$ cat src/rtl/six_bit_accumulator.sv
// Multi-operand accumulator that drives an external 6-bit ripple-carry adder.
// Takes operands over a valid/ready stream and presents the burst total, sticky overflow and count.
module six_bit_accumulator #(
  parameter int unsigned MAX_OPS = 15
) (
  input  logic       clk,
  input  logic       rst,
  input  logic       in_valid,
  output logic       in_ready,
  input  logic [5:0] in_data,
  input  logic       in_last,
  output logic [5:0] adder_a,
  output logic [5:0] adder_b,
  output logic       adder_cin,
  input  logic [5:0] adder_sum,
  input  logic       adder_cout,
  output logic       out_valid,
  input  logic       out_ready,
  output logic [5:0] out_sum,
  output logic       out_overflow,
  output logic [3:0] out_count
);

  localparam logic [3:0] LP_MAX = 4'(MAX_OPS);

  typedef enum logic [1:0] {
    S_IDLE,
    S_ACCUM,
    S_DONE
  } state_t;

  state_t     r_state;
  state_t     w_next;
  logic [5:0] r_acc;
  logic       r_ovf;
  logic [3:0] r_count;
  logic [3:0] w_count_inc;
  logic       w_accept;
  logic       w_final;

  assign in_ready    = (r_state != S_DONE);
  assign out_valid   = (r_state == S_DONE);
  assign w_accept    = in_valid & in_ready;
  assign w_count_inc = r_count + 4'd1;
  // Count is 0 in IDLE, so this also covers MAX_OPS==1 on the first operand.
  assign w_final     = in_last | (w_count_inc == LP_MAX);

  assign adder_a   = r_acc;
  assign adder_b   = in_data;
  assign adder_cin = 1'b0;

  assign out_sum      = r_acc;
  assign out_overflow = r_ovf;
  assign out_count    = r_count;

  always_comb begin
    w_next = r_state;
    case (r_state)
      S_IDLE, S_ACCUM: if (w_accept) w_next = w_final ? S_DONE : S_ACCUM;
      S_DONE:          if (out_ready) w_next = S_IDLE;
      default:         w_next = S_IDLE;
    endcase
  end

  always_ff @(posedge clk) begin
    if (rst) begin
      r_state <= S_IDLE;
      r_acc   <= '0;
      r_ovf   <= 1'b0;
      r_count <= '0;
    end else begin
      r_state <= w_next;
      if (w_accept) begin
        r_acc   <= adder_sum;
        r_ovf   <= r_ovf | adder_cout;
        r_count <= w_count_inc;
      end else if ((r_state == S_DONE) && out_ready) begin
        r_acc   <= '0;
        r_ovf   <= 1'b0;
        r_count <= '0;
      end
    end
  end

endmodule

$ cat config.mk
export PLATFORM = asap7
export DESIGN_NAME = six_bit_accumulator
export DESIGN_NICKNAME = d
export VERILOG_FILES = /design/src/rtl/six_bit_accumulator.sv
export SDC_FILE = /design/constraint.sdc
export NUM_CORES = 1
export LEC_CHECK = 0
export ABC_CLOCK_PERIOD_IN_PS = 200
export BUFFER_PORTS_ARGS = -buffer_cell BUFx2_ASAP7_75t_R
export CAP_MARGIN = 20
export CORE_UTILIZATION = 44
export CORNER = TC
export DETAILED_ROUTE_END_ITERATION = 10
export HOLD_SLACK_MARGIN = 10.0
export PLACE_DENSITY = 0.8
export SLEW_MARGIN = 20
export SYNTH_ARGS = -nofsm -noshare
export SYNTH_HDL_FRONTEND = slang
export SYNTH_SLANG_ARGS = --single-unit
$ cat constraint.sdc
# times in ps, capacitances in fF
create_clock -name clk -period 200 [get_ports clk]
set_input_delay 50 -clock clk [delete_from_list [all_inputs] [get_ports clk]]
set_output_delay 50 -clock clk [all_outputs]
set_load 5 [all_outputs]
==> results of run 1 <==
[layout by cell type (no fill, tap or decap)]
| master | synthesis | final |
|---|---|---|
| AND2x4 | 1 | 1 |
| DFFHQNx1 | 13 | 13 |
| AND2x2 | 2 | 2 |
| OR3x1 | 1 | 1 |
| OA211x2 | 3 | 3 |
| INVx4 | 1 | 1 |
| AOI211x1 | 2 | 2 |
| AO21x1 | 5 | 5 |
| NOR2x1 | 3 | 3 |
| AND3x1 | 3 | 3 |
| TIELOx1 | 1 | 1 |
| BUFx2 | 14 | 30 |
| INVx1 | 14 | 13 |
| NOR2x2 | 1 | 1 |
| OA21x2 | 4 | 4 |
| INVx2 | 2 | 3 |
| NAND2x1 | 1 | 1 |
| BUFx4f | 0 | 1 |
| AOI21x1 | 1 | 1 |
| BUFx3 | 0 | 14 |
| BUFx6f | 0 | 1 |
| AO32x1 | 6 | 6 |
| AND3x4 | 1 | 1 |
| OR4x1 | 1 | 1 |
[stage by stage]
stage / total power (uW) / setup WS [ps] / setup TNS, ps / instances / utilization [%]
6_report: 180 / -17.2 / -33.9 / 144 / 66.1
5_1_grt: 186 / -23.7 / -48.2 / 144 / 66.1
4_1_cts: 179 / -16.7 / -33.4 / 140 / 64.0
3_5_place_dp: 133 / 12.9 / 0 / 130 / 59.4
3_3_place_gp: 132 / 14.8 / 0 / 130 / 59.4
2_1_floorplan: 126 / 12.4 / 0 / 80 / -
[critical path: cells and delay by family (launching register included)]
| kind | cells | cell delay (ps) |
|---|---|---|
| DFF | 1 | 56 |
| buffers and inverters | 3 | 45 |
| and+or+nand+nor | 1 | 24 |
[routing by layer]
metal | vias up | wire [um] | track usage [%] | part of all wire (%)
M1 | 315 | - | - | -
M2 | 375 | 63 | 9.72 | 33
M3 | 55 | 88 | 11.1 | 46
M4 | 22 | 31 | 3.88 | 16
M5 | 2 | 9 | 2.88 | 4.7
M6 | 0 | 0 | 0.151 | 0
M7 | - | 0 | 0 | 0
[flip-flops by register name, summed over array words and instances, names as in the netlist]
name,count
out_overflow,1
adder_a,6
out_count,4
r_state,2
[layout make-up]
cell class / count / area, um^2 / share of cell area, %
Tap cell: 32 / 0.933 / 7.12
Tie cell: 1 / 0.0437 / 0.334
Timing Repair Buffer: 42 / 3.38 / 25.8
Inverter: 17 / 0.831 / 6.34
Clock buffer: 4 / 0.292 / 2.22
Multi-Input combinational cell: 35 / 3.83 / 29.3
Sequential cell: 13 / 3.79 / 28.9
[power breakdown]
part | internal (uW) | leakage, uW | switching (uW)
logic | 22.3 | 0.00946 | 29.0
registers | 82.2 | 0.00291 | 2.14
clock network | 20.3 | 0.000273 | 24.0
total | 125 | 0.0126 | 55.2
[cells by family (layout without fill, tap and decap cells)]
| family | after synthesis | count (layout) | share of synthesized area [%] |
|---|---|---|---|
| buffers and inverters | 31 | 63 | 19.3 |
| AOI/OAI and AO/OA | 21 | 21 | 24.8 |
| and+or+nand+nor | 14 | 14 | 15.5 |
| DFF | 13 | 13 | 39.9 |
| other | 1 | 1 | 0.460 |
[how the worst max path moves through the flow]
stage	from	to	slack (ps)
3_3_place_gp	r_state[0]$_SDFFE_PP0P_	adder_a[3]$_SDFFE_PP0P_	15
2_1_floorplan	out_count[0]$_SDFFE_PP0P_	out_count[3]$_SDFFE_PP0P_	12
5_1_grt	r_state[1]$_SDFFE_PP0P_	in_ready	-24
3_5_place_dp	r_state[0]$_SDFFE_PP0P_	adder_a[0]$_SDFFE_PP0P_	13
4_1_cts	r_state[1]$_SDFFE_PP0P_	out_valid	-17
6_report	r_state[1]$_SDFFE_PP0P_	in_ready	-17
[repair_timing]
action,CTS,global route
pin swaps,0,1
setup buffers,6,4
hold buffers,0,0
gates resized for setup,4,4
setup endpoints to repair,6,5
==> results summary, run 1 <==
The share of the yosys chip area belonging to registers came out at 39.9%. The clock-pin slew on the worst setup and hold paths is roughly 24 ps. The run finished, with violations left. Traced cell by cell, the critical path runs through INVx1 -> AND2x2 -> INVx2 -> BUFx6f. The checks that failed: negative setup slack.

The largest single stage delay on the critical path is 56 ps. The final weighted congestion in routability-driven placement came out at 0.487. The worst-case IR drop observed on VDD is roughly 4.2 mV.

The final-report max-slew violation count came out at 0. The mean instance size in the synthesized netlist came out at 0.119 um^2. The overall track demand over capacity in global routing is between 5 and 6%.

The number of global-route vias before repair is around 730. The post-synthesis to final-layout area growth is 37.9%. Of all cell types, the one taking the most synthesized area is DFFHQNx1. The worst min-delay path class is in -> reg.

In this run the number of H-tree levels came out at 1. The master of the slowest instance on the critical path is DFFHQNx1. Data on the critical path is required at its endpoint by 150 ps. The critical path endpoint category is an output pin. Static timing analysis puts the maximum clock frequency at 4.60 GHz. The shortest clock period the worst path allows after layout is approximately 220 ps. The die outline width is around 6.6 um. Once placement finished, the instance area stood at approximately 12 um^2. The sum of overflow across all layers after global routing came out at 0. In this run, CTS created clock tree buffers numbering 3. The reg-to-reg setup timing slack came out at a little under 6 ps. In the routed design, unresolved DRC markers number 0. The worst clock skew came out at ~3.2 ps. In this run, the number of DRC markers left after iteration 0 of detailed routing was 10. The pin count of the biggest net entering global routing is 9. TritonCTS built the clock tree. The period utilization is 109%. Max-cap violations in this run came to 0.

The arrival time at the worst endpoint came out at 167 ps. The final design instance area without fill is between 10 and 15 um^2. The worst hold path terminates at r_state[1]$_SDFFE_PP0P_. The area enclosed by the die boundary is roughly 44 um^2. Setup repair after global routing could not meet its margin everywhere. For this run, the post-layout net count is about 130. The leakage power summed over all cells is 0.0126 uW.

The y dimension of the die came out at between 6 and 7 um. At the pin with the least slew margin, the transition time is 45.7 ps. The proportion of layout cells with a drive suffix above 1 came out at between 50% and 60%. The first-pass GRT wire length is roughly 310 um. Among all flip-flop cells after synthesis, the most frequent one is DFFHQNx1. The TritonCTS sink count is 13.

The effective utilization at floorplan came out at 47.9%. No sink is reached through more buffers than the 2 on the longest clock path. The final number of hold-violating endpoints came out at 0.

The number of port buffers is 30. The total vias in the final route is 769. Setup violations remaining at the end of the flow were counted as 2. The worst hold path begins at rst. The pre-antenna-repair detailed-routing pass consisted of 2 iterations.

Clock tree synthesis selected as its root buffer the cell BUFx2. The post-synthesis instance area came out at between 9 and 10 um^2. The clock insertion delay at the later pin of the skew report is 42 ps. The number of vias per cell after detailed routing came out at between 5 and 6.

After detailed routing, the average wire length per cell comes to 1.34 um. The power density of the placed cells is 13700 mW/mm^2. The endpoint of the lowest-slack register-to-register path is r_state[0]$_SDFFE_PP0P_. In the post-route analysis, the smallest setup slack over all paths is -17.2 ps. By area the synthesized netlist is led by DFFHQNx1 40%, BUFx2 11%, AO32x1 7.4%. The worst register-to-register path begins at out_count[1]$_SDFFE_PP0P_. The count of fill cells added during filler insertion is 108. Sorting the synthesized cells by how often they occur yields 14 x BUFx2, 14 x INVx1, 13 x DFFHQNx1. The worst-case hold slack came out at 21.4 ps. The type of element launching the critical path is a register.

The start-to-end type of the worst setup path is reg -> out. The synthesized netlist cell count is 80. The residual antenna-violating net count after detailed routing came out at 0. The area of the placeable core is 19.8 um^2. The worst hold path was traced through 2 stages. The net count of the mapped netlist came out at between 90 and 100. The count of inserted antenna diode cells is 0. The number of register bits inferred by synthesis came out at 13.

The netlist uses 21 different library cells. The area share of the largest cell type after synthesis is about two fifths. The worst max-slew margin expressed relative to the limit came out at between 80% and 90%. Of all nets on the critical path, the largest fanout is 2. The total of warnings raised by yosys is 1.

The I/O pin count is 44. The final routed wirelength across all metal layers is just under 200 um. The initialized floorplan defines 16 standard-cell rows. The fraction of registers with async set or reset after synthesis is 0%. The detailed-placement wirelength estimate came out at roughly 150 um. The cell depth of the worst flop-to-flop path is 5.
No activity file was read; power rests on OpenSTA's default activity.
==> run 2: changes to the inputs <==
--- a/config.mk
+++ b/config.mk
@@ -6,11 +6,12 @@
 export NUM_CORES = 1
 export LEC_CHECK = 0
 export ABC_CLOCK_PERIOD_IN_PS = 200
-export BUFFER_PORTS_ARGS = -buffer_cell BUFx2_ASAP7_75t_R
+export BUFFER_PORTS_ARGS = -buffer_cell BUFx3_ASAP7_75t_R
 export CAP_MARGIN = 20
 export CORE_UTILIZATION = 44
 export CORNER = TC
 export DETAILED_ROUTE_END_ITERATION = 10
+export GPL_TIMING_DRIVEN = 0
 export HOLD_SLACK_MARGIN = 10.0
 export PLACE_DENSITY = 0.8
 export SLEW_MARGIN = 20
==> results summary, run 2 (synthesis results as in run 1) <==
The worst hold path belongs to the class in -> reg. The master of the slowest instance on the critical path is DFFHQNx1. The end point of the most critical hold path is r_state[1]$_SDFFE_PP0P_.

The number of buffers added to fix hold violations after cts is 0 (unchanged). STA classifies the critical path endpoint as an output pin. The count of endpoints failing setup in the final report came out at 2 (unchanged). The combinational share of power was 33.5% (+5.0 points). The library cell used most frequently in the layout, excluding fill and tap cells, is BUFx3. The effective utilization at floorplan came out at 47.9% (unchanged).

The M4 capacity usage during global routing is 3.11% (-0.78 points). The clock share of power came to 22.9% (-1.7 points). TritonCTS built the clock tree. The final-report max-slew violation count came out at 0 (unchanged). The area of the placeable core is 19.8 um^2 (unchanged). The proportion of layout cells with a drive suffix above 1 is 61.6% (+6.2 points). The level count of the clock H-tree is 1 (unchanged). The number of design rule violations left after detail routing is 0 (unchanged). The detailed router's first-iteration violation count is 24 (+14).

The power density of the placed cells came out at 13100 mW/mm^2 (-4.5%). The aggregate negative setup slack is -30.0 ps (+3.91 ps). The shortest clock period the worst path allows after layout was 217 ps (+0.0338 ps). The sum of overflow across all layers after global routing came out at 0 (unchanged). The final design instance area without fill is 14.8 um^2 (+13%). The max-capacitance violation count is 0 (unchanged). The first-pass GRT wire length is 340 um (+9.7%). The final reports fail on negative setup slack.

The highest net fanout along the worst path is 2 (unchanged). The cell depth of the worst flop-to-flop path came out at 5 (unchanged). The clock insertion delay at the later pin of the skew report came out at 41 ps (about the same).

The arrival time at the worst endpoint came out at 167 ps (about the same). The endpoint identified for the worst register-to-register timing path is adder_a[0]$_SDFFE_PP0P_. The final instance count without filler cells came out at 157 (+9.0%). After global routing, the most crowded layer is M3.

The number of global-route vias before repair came out at 898 (+23%). The I/O pin count came to 44 (unchanged). The launch instance of the worst min-delay path is rst. The area enclosed by the die boundary came out at 44.2 um^2 (unchanged).

The total instance count after detailed placement was 148 (+14%). The count of inserted antenna diode cells came out at 0 (unchanged). The final weighted congestion in routability-driven placement came out at 0.481 (-1.0%).

The final number of hold-violating endpoints came out at 0 (unchanged). The switching power summed over all nets is 60.3 uW (+9.3%). The per-cell routed wire length is 1.32 um (-1.2%).

The maximum ir drop on the vdd rail came out at 4.19 mV (about the same). The largest stage delay on the critical path was 56 ps (about the same). The count of fill cells added during filler insertion was 115 (+6.5%). The global-route M3 utilization came to 12.4% (+1.3 points).

The start-to-end type of the worst setup path is reg -> out. Setup repair after global routing could not meet its margin everywhere. The fmax was 4.60 GHz (about the same). The pin count of the biggest net entering global routing was 11 (+2). The residual antenna-violating net count after detailed routing came out at 0 (unchanged). The number of flip-flops in the largest register came to 6 (unchanged).

The share of total power in sequential cells came out at 43.6% (-3.3 points). From synthesis to final layout, the design area changed by 55.4%. The clock-pin slew on the worst setup and hold paths is 24 ps (about the same). The internal power component is 133 uW (+6.9%). The final total power is 194 uW (+7.6%). The flow ran to the end, but the final reports show violations. The final routed wirelength across all metal layers came out at 208 um (+7.8%). The count of nets after finishing is 144 (+9.9%).

The die outline width is 6.65 um (unchanged). The setup slack of the critical path after layout is -17.2 ps (-0.0338 ps). The y dimension of the die came out at 6.65 um (unchanged). The row count came out at 16 (unchanged). The period utilization came out at 109% (about the same).

The number of stages on the worst hold path is 2 (unchanged). The reg-to-reg setup timing slack came out at 13 ps (+7 ps). The total vias in the final route was 836 (+8.7%).

The cell area after placement came out at 13.6 um^2 (+15%). The net switching fraction of the power came out at 31.1% (+0.47 points). The overall track demand over capacity in global routing is 6.06% (+0.45 points).

The leakage power summed over all cells came to 0.0155 uW (+22%). The library cells used most frequently in the layout, excluding fill and tap cells, are 40 x BUFx3, 13 x DFFHQNx1, 12 x BUFx2. The detailed-placement wirelength estimate came out at 162 um (+11%). The worst clock skew came to 2.59 ps (-0.611 ps). The number of vias per cell after detailed routing is 5.32 (-0.29%). The signal on the critical path passes through INVx1 -> AND2x2 -> INVx2 -> BUFx6f.

The maximum clock insertion buffer count was 2 (unchanged). The transition time at the pin with the least slew margin is 39.8 ps (-5.91 ps). The tree is rooted in a BUFx2.

The TritonCTS sink count is 13 (unchanged). The number of port buffers came out at 36 (+20%). The beginning of the worst register-to-register path is r_state[0]$_SDFFE_PP0P_.

The M2 usage was 10.8% (+1.1 points). The required time at the worst-slack endpoint is 150 ps (about the same). The number of buffers added by the clock tree synthesis step is 3 (unchanged). The worst setup path is launched from a register. The number of optimization iterations in the first detailed-route pass came out at 2 (unchanged). The worst max-slew margin expressed relative to the limit came out at 87.6% (+1.8 points).
run 2: changes by cell type in the layout (fill, tap and decap cells not counted), sizes merged:
| cell | before | now |
|---|---|---|
| BUF | 46 | 59 |
run 2: repair_timing:
item,CTS,global route
setup endpoints to repair,10,19
endpoints found under the hold margin,0,0
gates resized for setup,12,5
setup buffers,9,6
pin swaps,0,3
gates cloned,0,0
run 2: through the flow:
step	utilization (%)	setup WS, ps	hold slack [ps]
after global routing	74.5	-24.1	17.4
after global placement	68.5	8.73	65.1
final	74.5	-17.2	17.9
after CTS	75.1	-16.2	17.0
after detailed placement	68.5	8.26	65.2
after floorplan	-	12.4	44.7
run 2: worst max path at each step:
stage / start / endpoint / slack, ps
2_1_floorplan: out_count[0]$_SDFFE_PP0P_ / out_count[3]$_SDFFE_PP0P_ / 12
3_3_place_gp: r_state[1]$_SDFFE_PP0P_ / in_ready / 9
3_5_place_dp: r_state[1]$_SDFFE_PP0P_ / in_ready / 8
4_1_cts: r_state[1]$_SDFFE_PP0P_ / in_ready / -16
5_1_grt: r_state[1]$_SDFFE_PP0P_ / in_ready / -24
6_report: r_state[1]$_SDFFE_PP0P_ / in_ready / -17
run 2: area by class of cell:
cell class              instances  area (um^2)  share of cell area, %
tie cells                       1       0.0437                  0.296
plain buffers                   8        0.583                   3.95
multi-input cells              35         3.83                   26.0
inverters                      17        0.860                   5.82
clock buffers                   4        0.292                   1.97
repair buffers                 47         4.43                   30.0
flip-flops and latches         13         3.79                   25.7
well taps                      32        0.933                   6.32
run 2: power by group through the flow:
stage,Clock (uW),Combinational [uW],Sequential (uW)
after global placement,0,58.2,88.7
after CTS,44.8,66.6,84.3
final,44.4,64.8,84.5
after global routing,47.3,67.4,84.6
after detailed placement,0,58.5,88.8
after floorplan,0,37.9,88.4
run 2: per-layer routing:
metal	wire, um	part of all wire (%)
M2	67	32
M3	93	45
M4	28	13
M5	19	9.1
M6	0	0
M7	0	0
run 2: worst max-delay path, delay by kind of cell, from the launching register on:
| family | cells | cell delay, ps |
|---|---|---|
| flops | 1 | 56 |
| simple gates | 1 | 24 |
| buf+inv | 3 | 45 |
==> run 3: changes to the inputs <==
--- a/config.mk
+++ b/config.mk
@@ -10,6 +10,7 @@
 export CAP_MARGIN = 20
 export CORE_UTILIZATION = 44
 export CORNER = TC
+export CTS_BUF_LIST = BUFx4_ASAP7_75t_R BUFx8_ASAP7_75t_R BUFx16f_ASAP7_75t_R
 export DETAILED_ROUTE_END_ITERATION = 10
 export GPL_TIMING_DRIVEN = 0
 export HOLD_SLACK_MARGIN = 10.0
==> results summary, run 3 (synthesis results as in run 1) <==
The run finished, with violations left. The checks that failed: negative setup slack. The final total power came out at 215 uW (+11%).

The area enclosed by the die boundary was 44.2 um^2 (unchanged). Grouping stages by cell kind, the critical path spends the most delay in flip-flops. The per-cell routed wire length is 1.46 um (+10%).

The number of stages on the worst hold path is 2 (unchanged). The first-pass GRT wire length came out at 358 um (+5.3%). The clock insertion delay at the later pin of the skew report came out at 49 ps (+8 ps). The number of global-route vias before repair came out at 916 (+2.0%).

The number of vias per cell after detailed routing came out at 5.45 (+2.4%). The min-delay analysis places its worst path in the category in -> reg. The total M4 wirelength after detailed routing was 30 um (+7.1%). The detailed-placement wirelength estimate came to 162 um (unchanged). The shortest clock period the worst path allows after layout is 224 ps (+6.51 ps). Setup repair after global routing could not meet its margin everywhere. The effective utilization at floorplan is 47.9% (unchanged). The number of flip-flops in the largest register came out at 6 (unchanged).

The fmax is 4.47 GHz (-2.9%). The area of the placeable core came to 19.8 um^2 (unchanged). The setup slack of the critical path after layout came out at -23.7 ps (-6.51 ps). The launch instance of the worst min-delay path is rst. The y dimension of the die is 6.65 um (unchanged).

The CTS tree is done. The highest net fanout along the worst path came out at 2 (unchanged). The level count of the clock H-tree is 1 (unchanged). In this run the critical register-to-register path is captured at adder_a[0]$_SDFFE_PP0P_. The slowest stage of the critical path is the DFFHQNx1 cell. The I/O pin count came to 44 (unchanged).

The residual antenna-violating net count after detailed routing is 0 (unchanged). The cell sitting at the root of the clock tree is a BUFx4. The count of inserted antenna diode cells came to 0 (unchanged). The total vias in the final route is 889 (+6.3%).

The signal on the critical path passes through INVx1 -> AND2x2 -> INVx2 -> BUFx6f. The count of nets after finishing is 150 (+4.2%). The maximum ir drop on the vdd rail came out at 4.65 mV (+11%).

The number of optimization iterations in the first detailed-route pass is 2 (unchanged). The power density of the placed cells is 13900 mW/mm^2 (+5.6%). The number of buffers added by the clock tree synthesis step is 3 (unchanged). The final weighted congestion in routability-driven placement came out at 0.481 (unchanged).

The final number of hold-violating endpoints is 0 (unchanged). The arrival time at the worst endpoint came out at 174 ps (+7 ps). The TritonCTS sink count came out at 13 (unchanged). The worst clock skew came out at 1.88 ps (-0.715 ps). The pin count of the biggest net entering global routing is 11 (unchanged). The required time at the worst-slack endpoint is 150 ps (about the same). The post-synthesis to final-layout area growth came out at 63.5%. The number of design rule violations left after detail routing is 0 (unchanged). The overall track demand over capacity in global routing was 6.50% (+0.44 points). The final routed wirelength across all metal layers came out at 238 um (+14%).

The max-capacitance violation count came out at 0 (unchanged). The die outline width came to 6.65 um (unchanged). The clock-pin slew on the worst setup and hold paths is 17 ps (-7 ps). The leakage power summed over all cells is 0.0170 uW (+10%). The number of port buffers came out at 36 (unchanged). The critical path endpoint category is an output pin. Leaving out fill and tap cells, the most frequent cells in the layout are 45 x BUFx3, 13 x DFFHQNx1, 10 x INVx1. The final-report max-slew violation count came out at 0 (unchanged). The critical path in this run is classified as reg -> out. The sum of overflow across all layers after global routing is 0 (unchanged). The M3 wire length came out at 111 um (+19%).

The worst hold path terminates at r_state[1]$_SDFFE_PP0P_. The cell depth of the worst flop-to-flop path is 6 (+1). The post-route core utilization is 78.4% (+3.9 points). The detailed router's first-iteration violation count is 19 (-21%). The largest stage delay on the critical path came to 55 ps (about the same). The count of endpoints failing setup in the final report came out at 4 (+2). The critical path buffer and inverter count is 3 (unchanged). The period utilization came out at 112% (+3.3 points). The reg-to-reg setup timing slack is 8 ps (-5 ps). The maximum clock insertion buffer count is 2 (unchanged). The detailed-routing wirelength on M2 is 76 um (+13%).

The commonest non-fill, non-tap cell in the layout is BUFx3. The beginning of the worst register-to-register path is r_state[1]$_SDFFE_PP0P_. The count of fill cells added during filler insertion is 109 (-5.2%). The transition time at the pin with the least slew margin was 39.8 ps (-0.0117 ps). STA classifies the critical path startpoint as a register. The row count came out at 16 (unchanged).

The worst max-slew margin expressed relative to the limit is 87.6% (about the same). The worst-case hold slack is 12.2 ps (-5.68 ps). The proportion of layout cells with a drive suffix above 1 came out at 64.1% (+2.5 points).
-- run 3: how the worst max path moves through the flow --
stage | startpoint | end | slack (ps) | cells past startpoint
after floorplan | out_count[0]$_SDFFE_PP0P_ | out_count[3]$_SDFFE_PP0P_ | 12 | 4
after global routing | r_state[1]$_SDFFE_PP0P_ | in_ready | -29 | 4
after detailed placement | r_state[1]$_SDFFE_PP0P_ | in_ready | 8 | 4
final | r_state[1]$_SDFFE_PP0P_ | in_ready | -24 | 4
after CTS | r_state[1]$_SDFFE_PP0P_ | in_ready | -22 | 4
after global placement | r_state[1]$_SDFFE_PP0P_ | in_ready | 9 | 4
-- run 3: report_power, final --
group / leakage (uW) / internal, uW / switching, uW
combinational: 0.0137 / 34.5 / 35.3
sequential: 0.00291 / 82.7 / 2.42
clock: 0.000477 / 35.7 / 24.7
total: 0.0170 / 153 / 62.3
-- run 3: area by class of cell --
class	instances	area (um^2)	area share [%]
buffer	9	0.671	4.32
clock buffer	4	0.408	2.63
inverter	17	0.875	5.63
multi-input combinational	35	3.83	24.7
sequential	13	3.79	24.4
tap	32	0.933	6.00
tie	1	0.0437	0.281
timing repair buffer	52	4.99	32.1
-- run 3: timing repair --
action | CTS | global route
gates cloned | 0 | 0
endpoints found under the hold margin | 0 | 0
endpoints found under the setup margin | 12 | 19
resized for setup | 18 | 5
pin swaps | 5 | 1
setup buffers | 13 | 5
hold buffers | 0 | 0
-- run 3: metrics by stage --
step	setup TNS [ps]	cells	instance area (um^2)	worst slack, ps
floorplan	0	80	9.51	12.4
global placement	0	148	13.6	8.73
detailed placement	0	148	13.6	8.26
CTS	-207	163	15.5	-21.7
global route	-66.5	163	15.5	-29.3
finish	-45.0	163	15.5	-23.7
-- run 3: layer usage --
layer	vias up	part of all wire, %	GRT usage (%)
M2	453	32	11.4
M3	59	47	13.2
M6	0	0	0
M1	353	-	-
M5	0	8.0	3.98
M7	-	0	0
M4	24	13	3.40
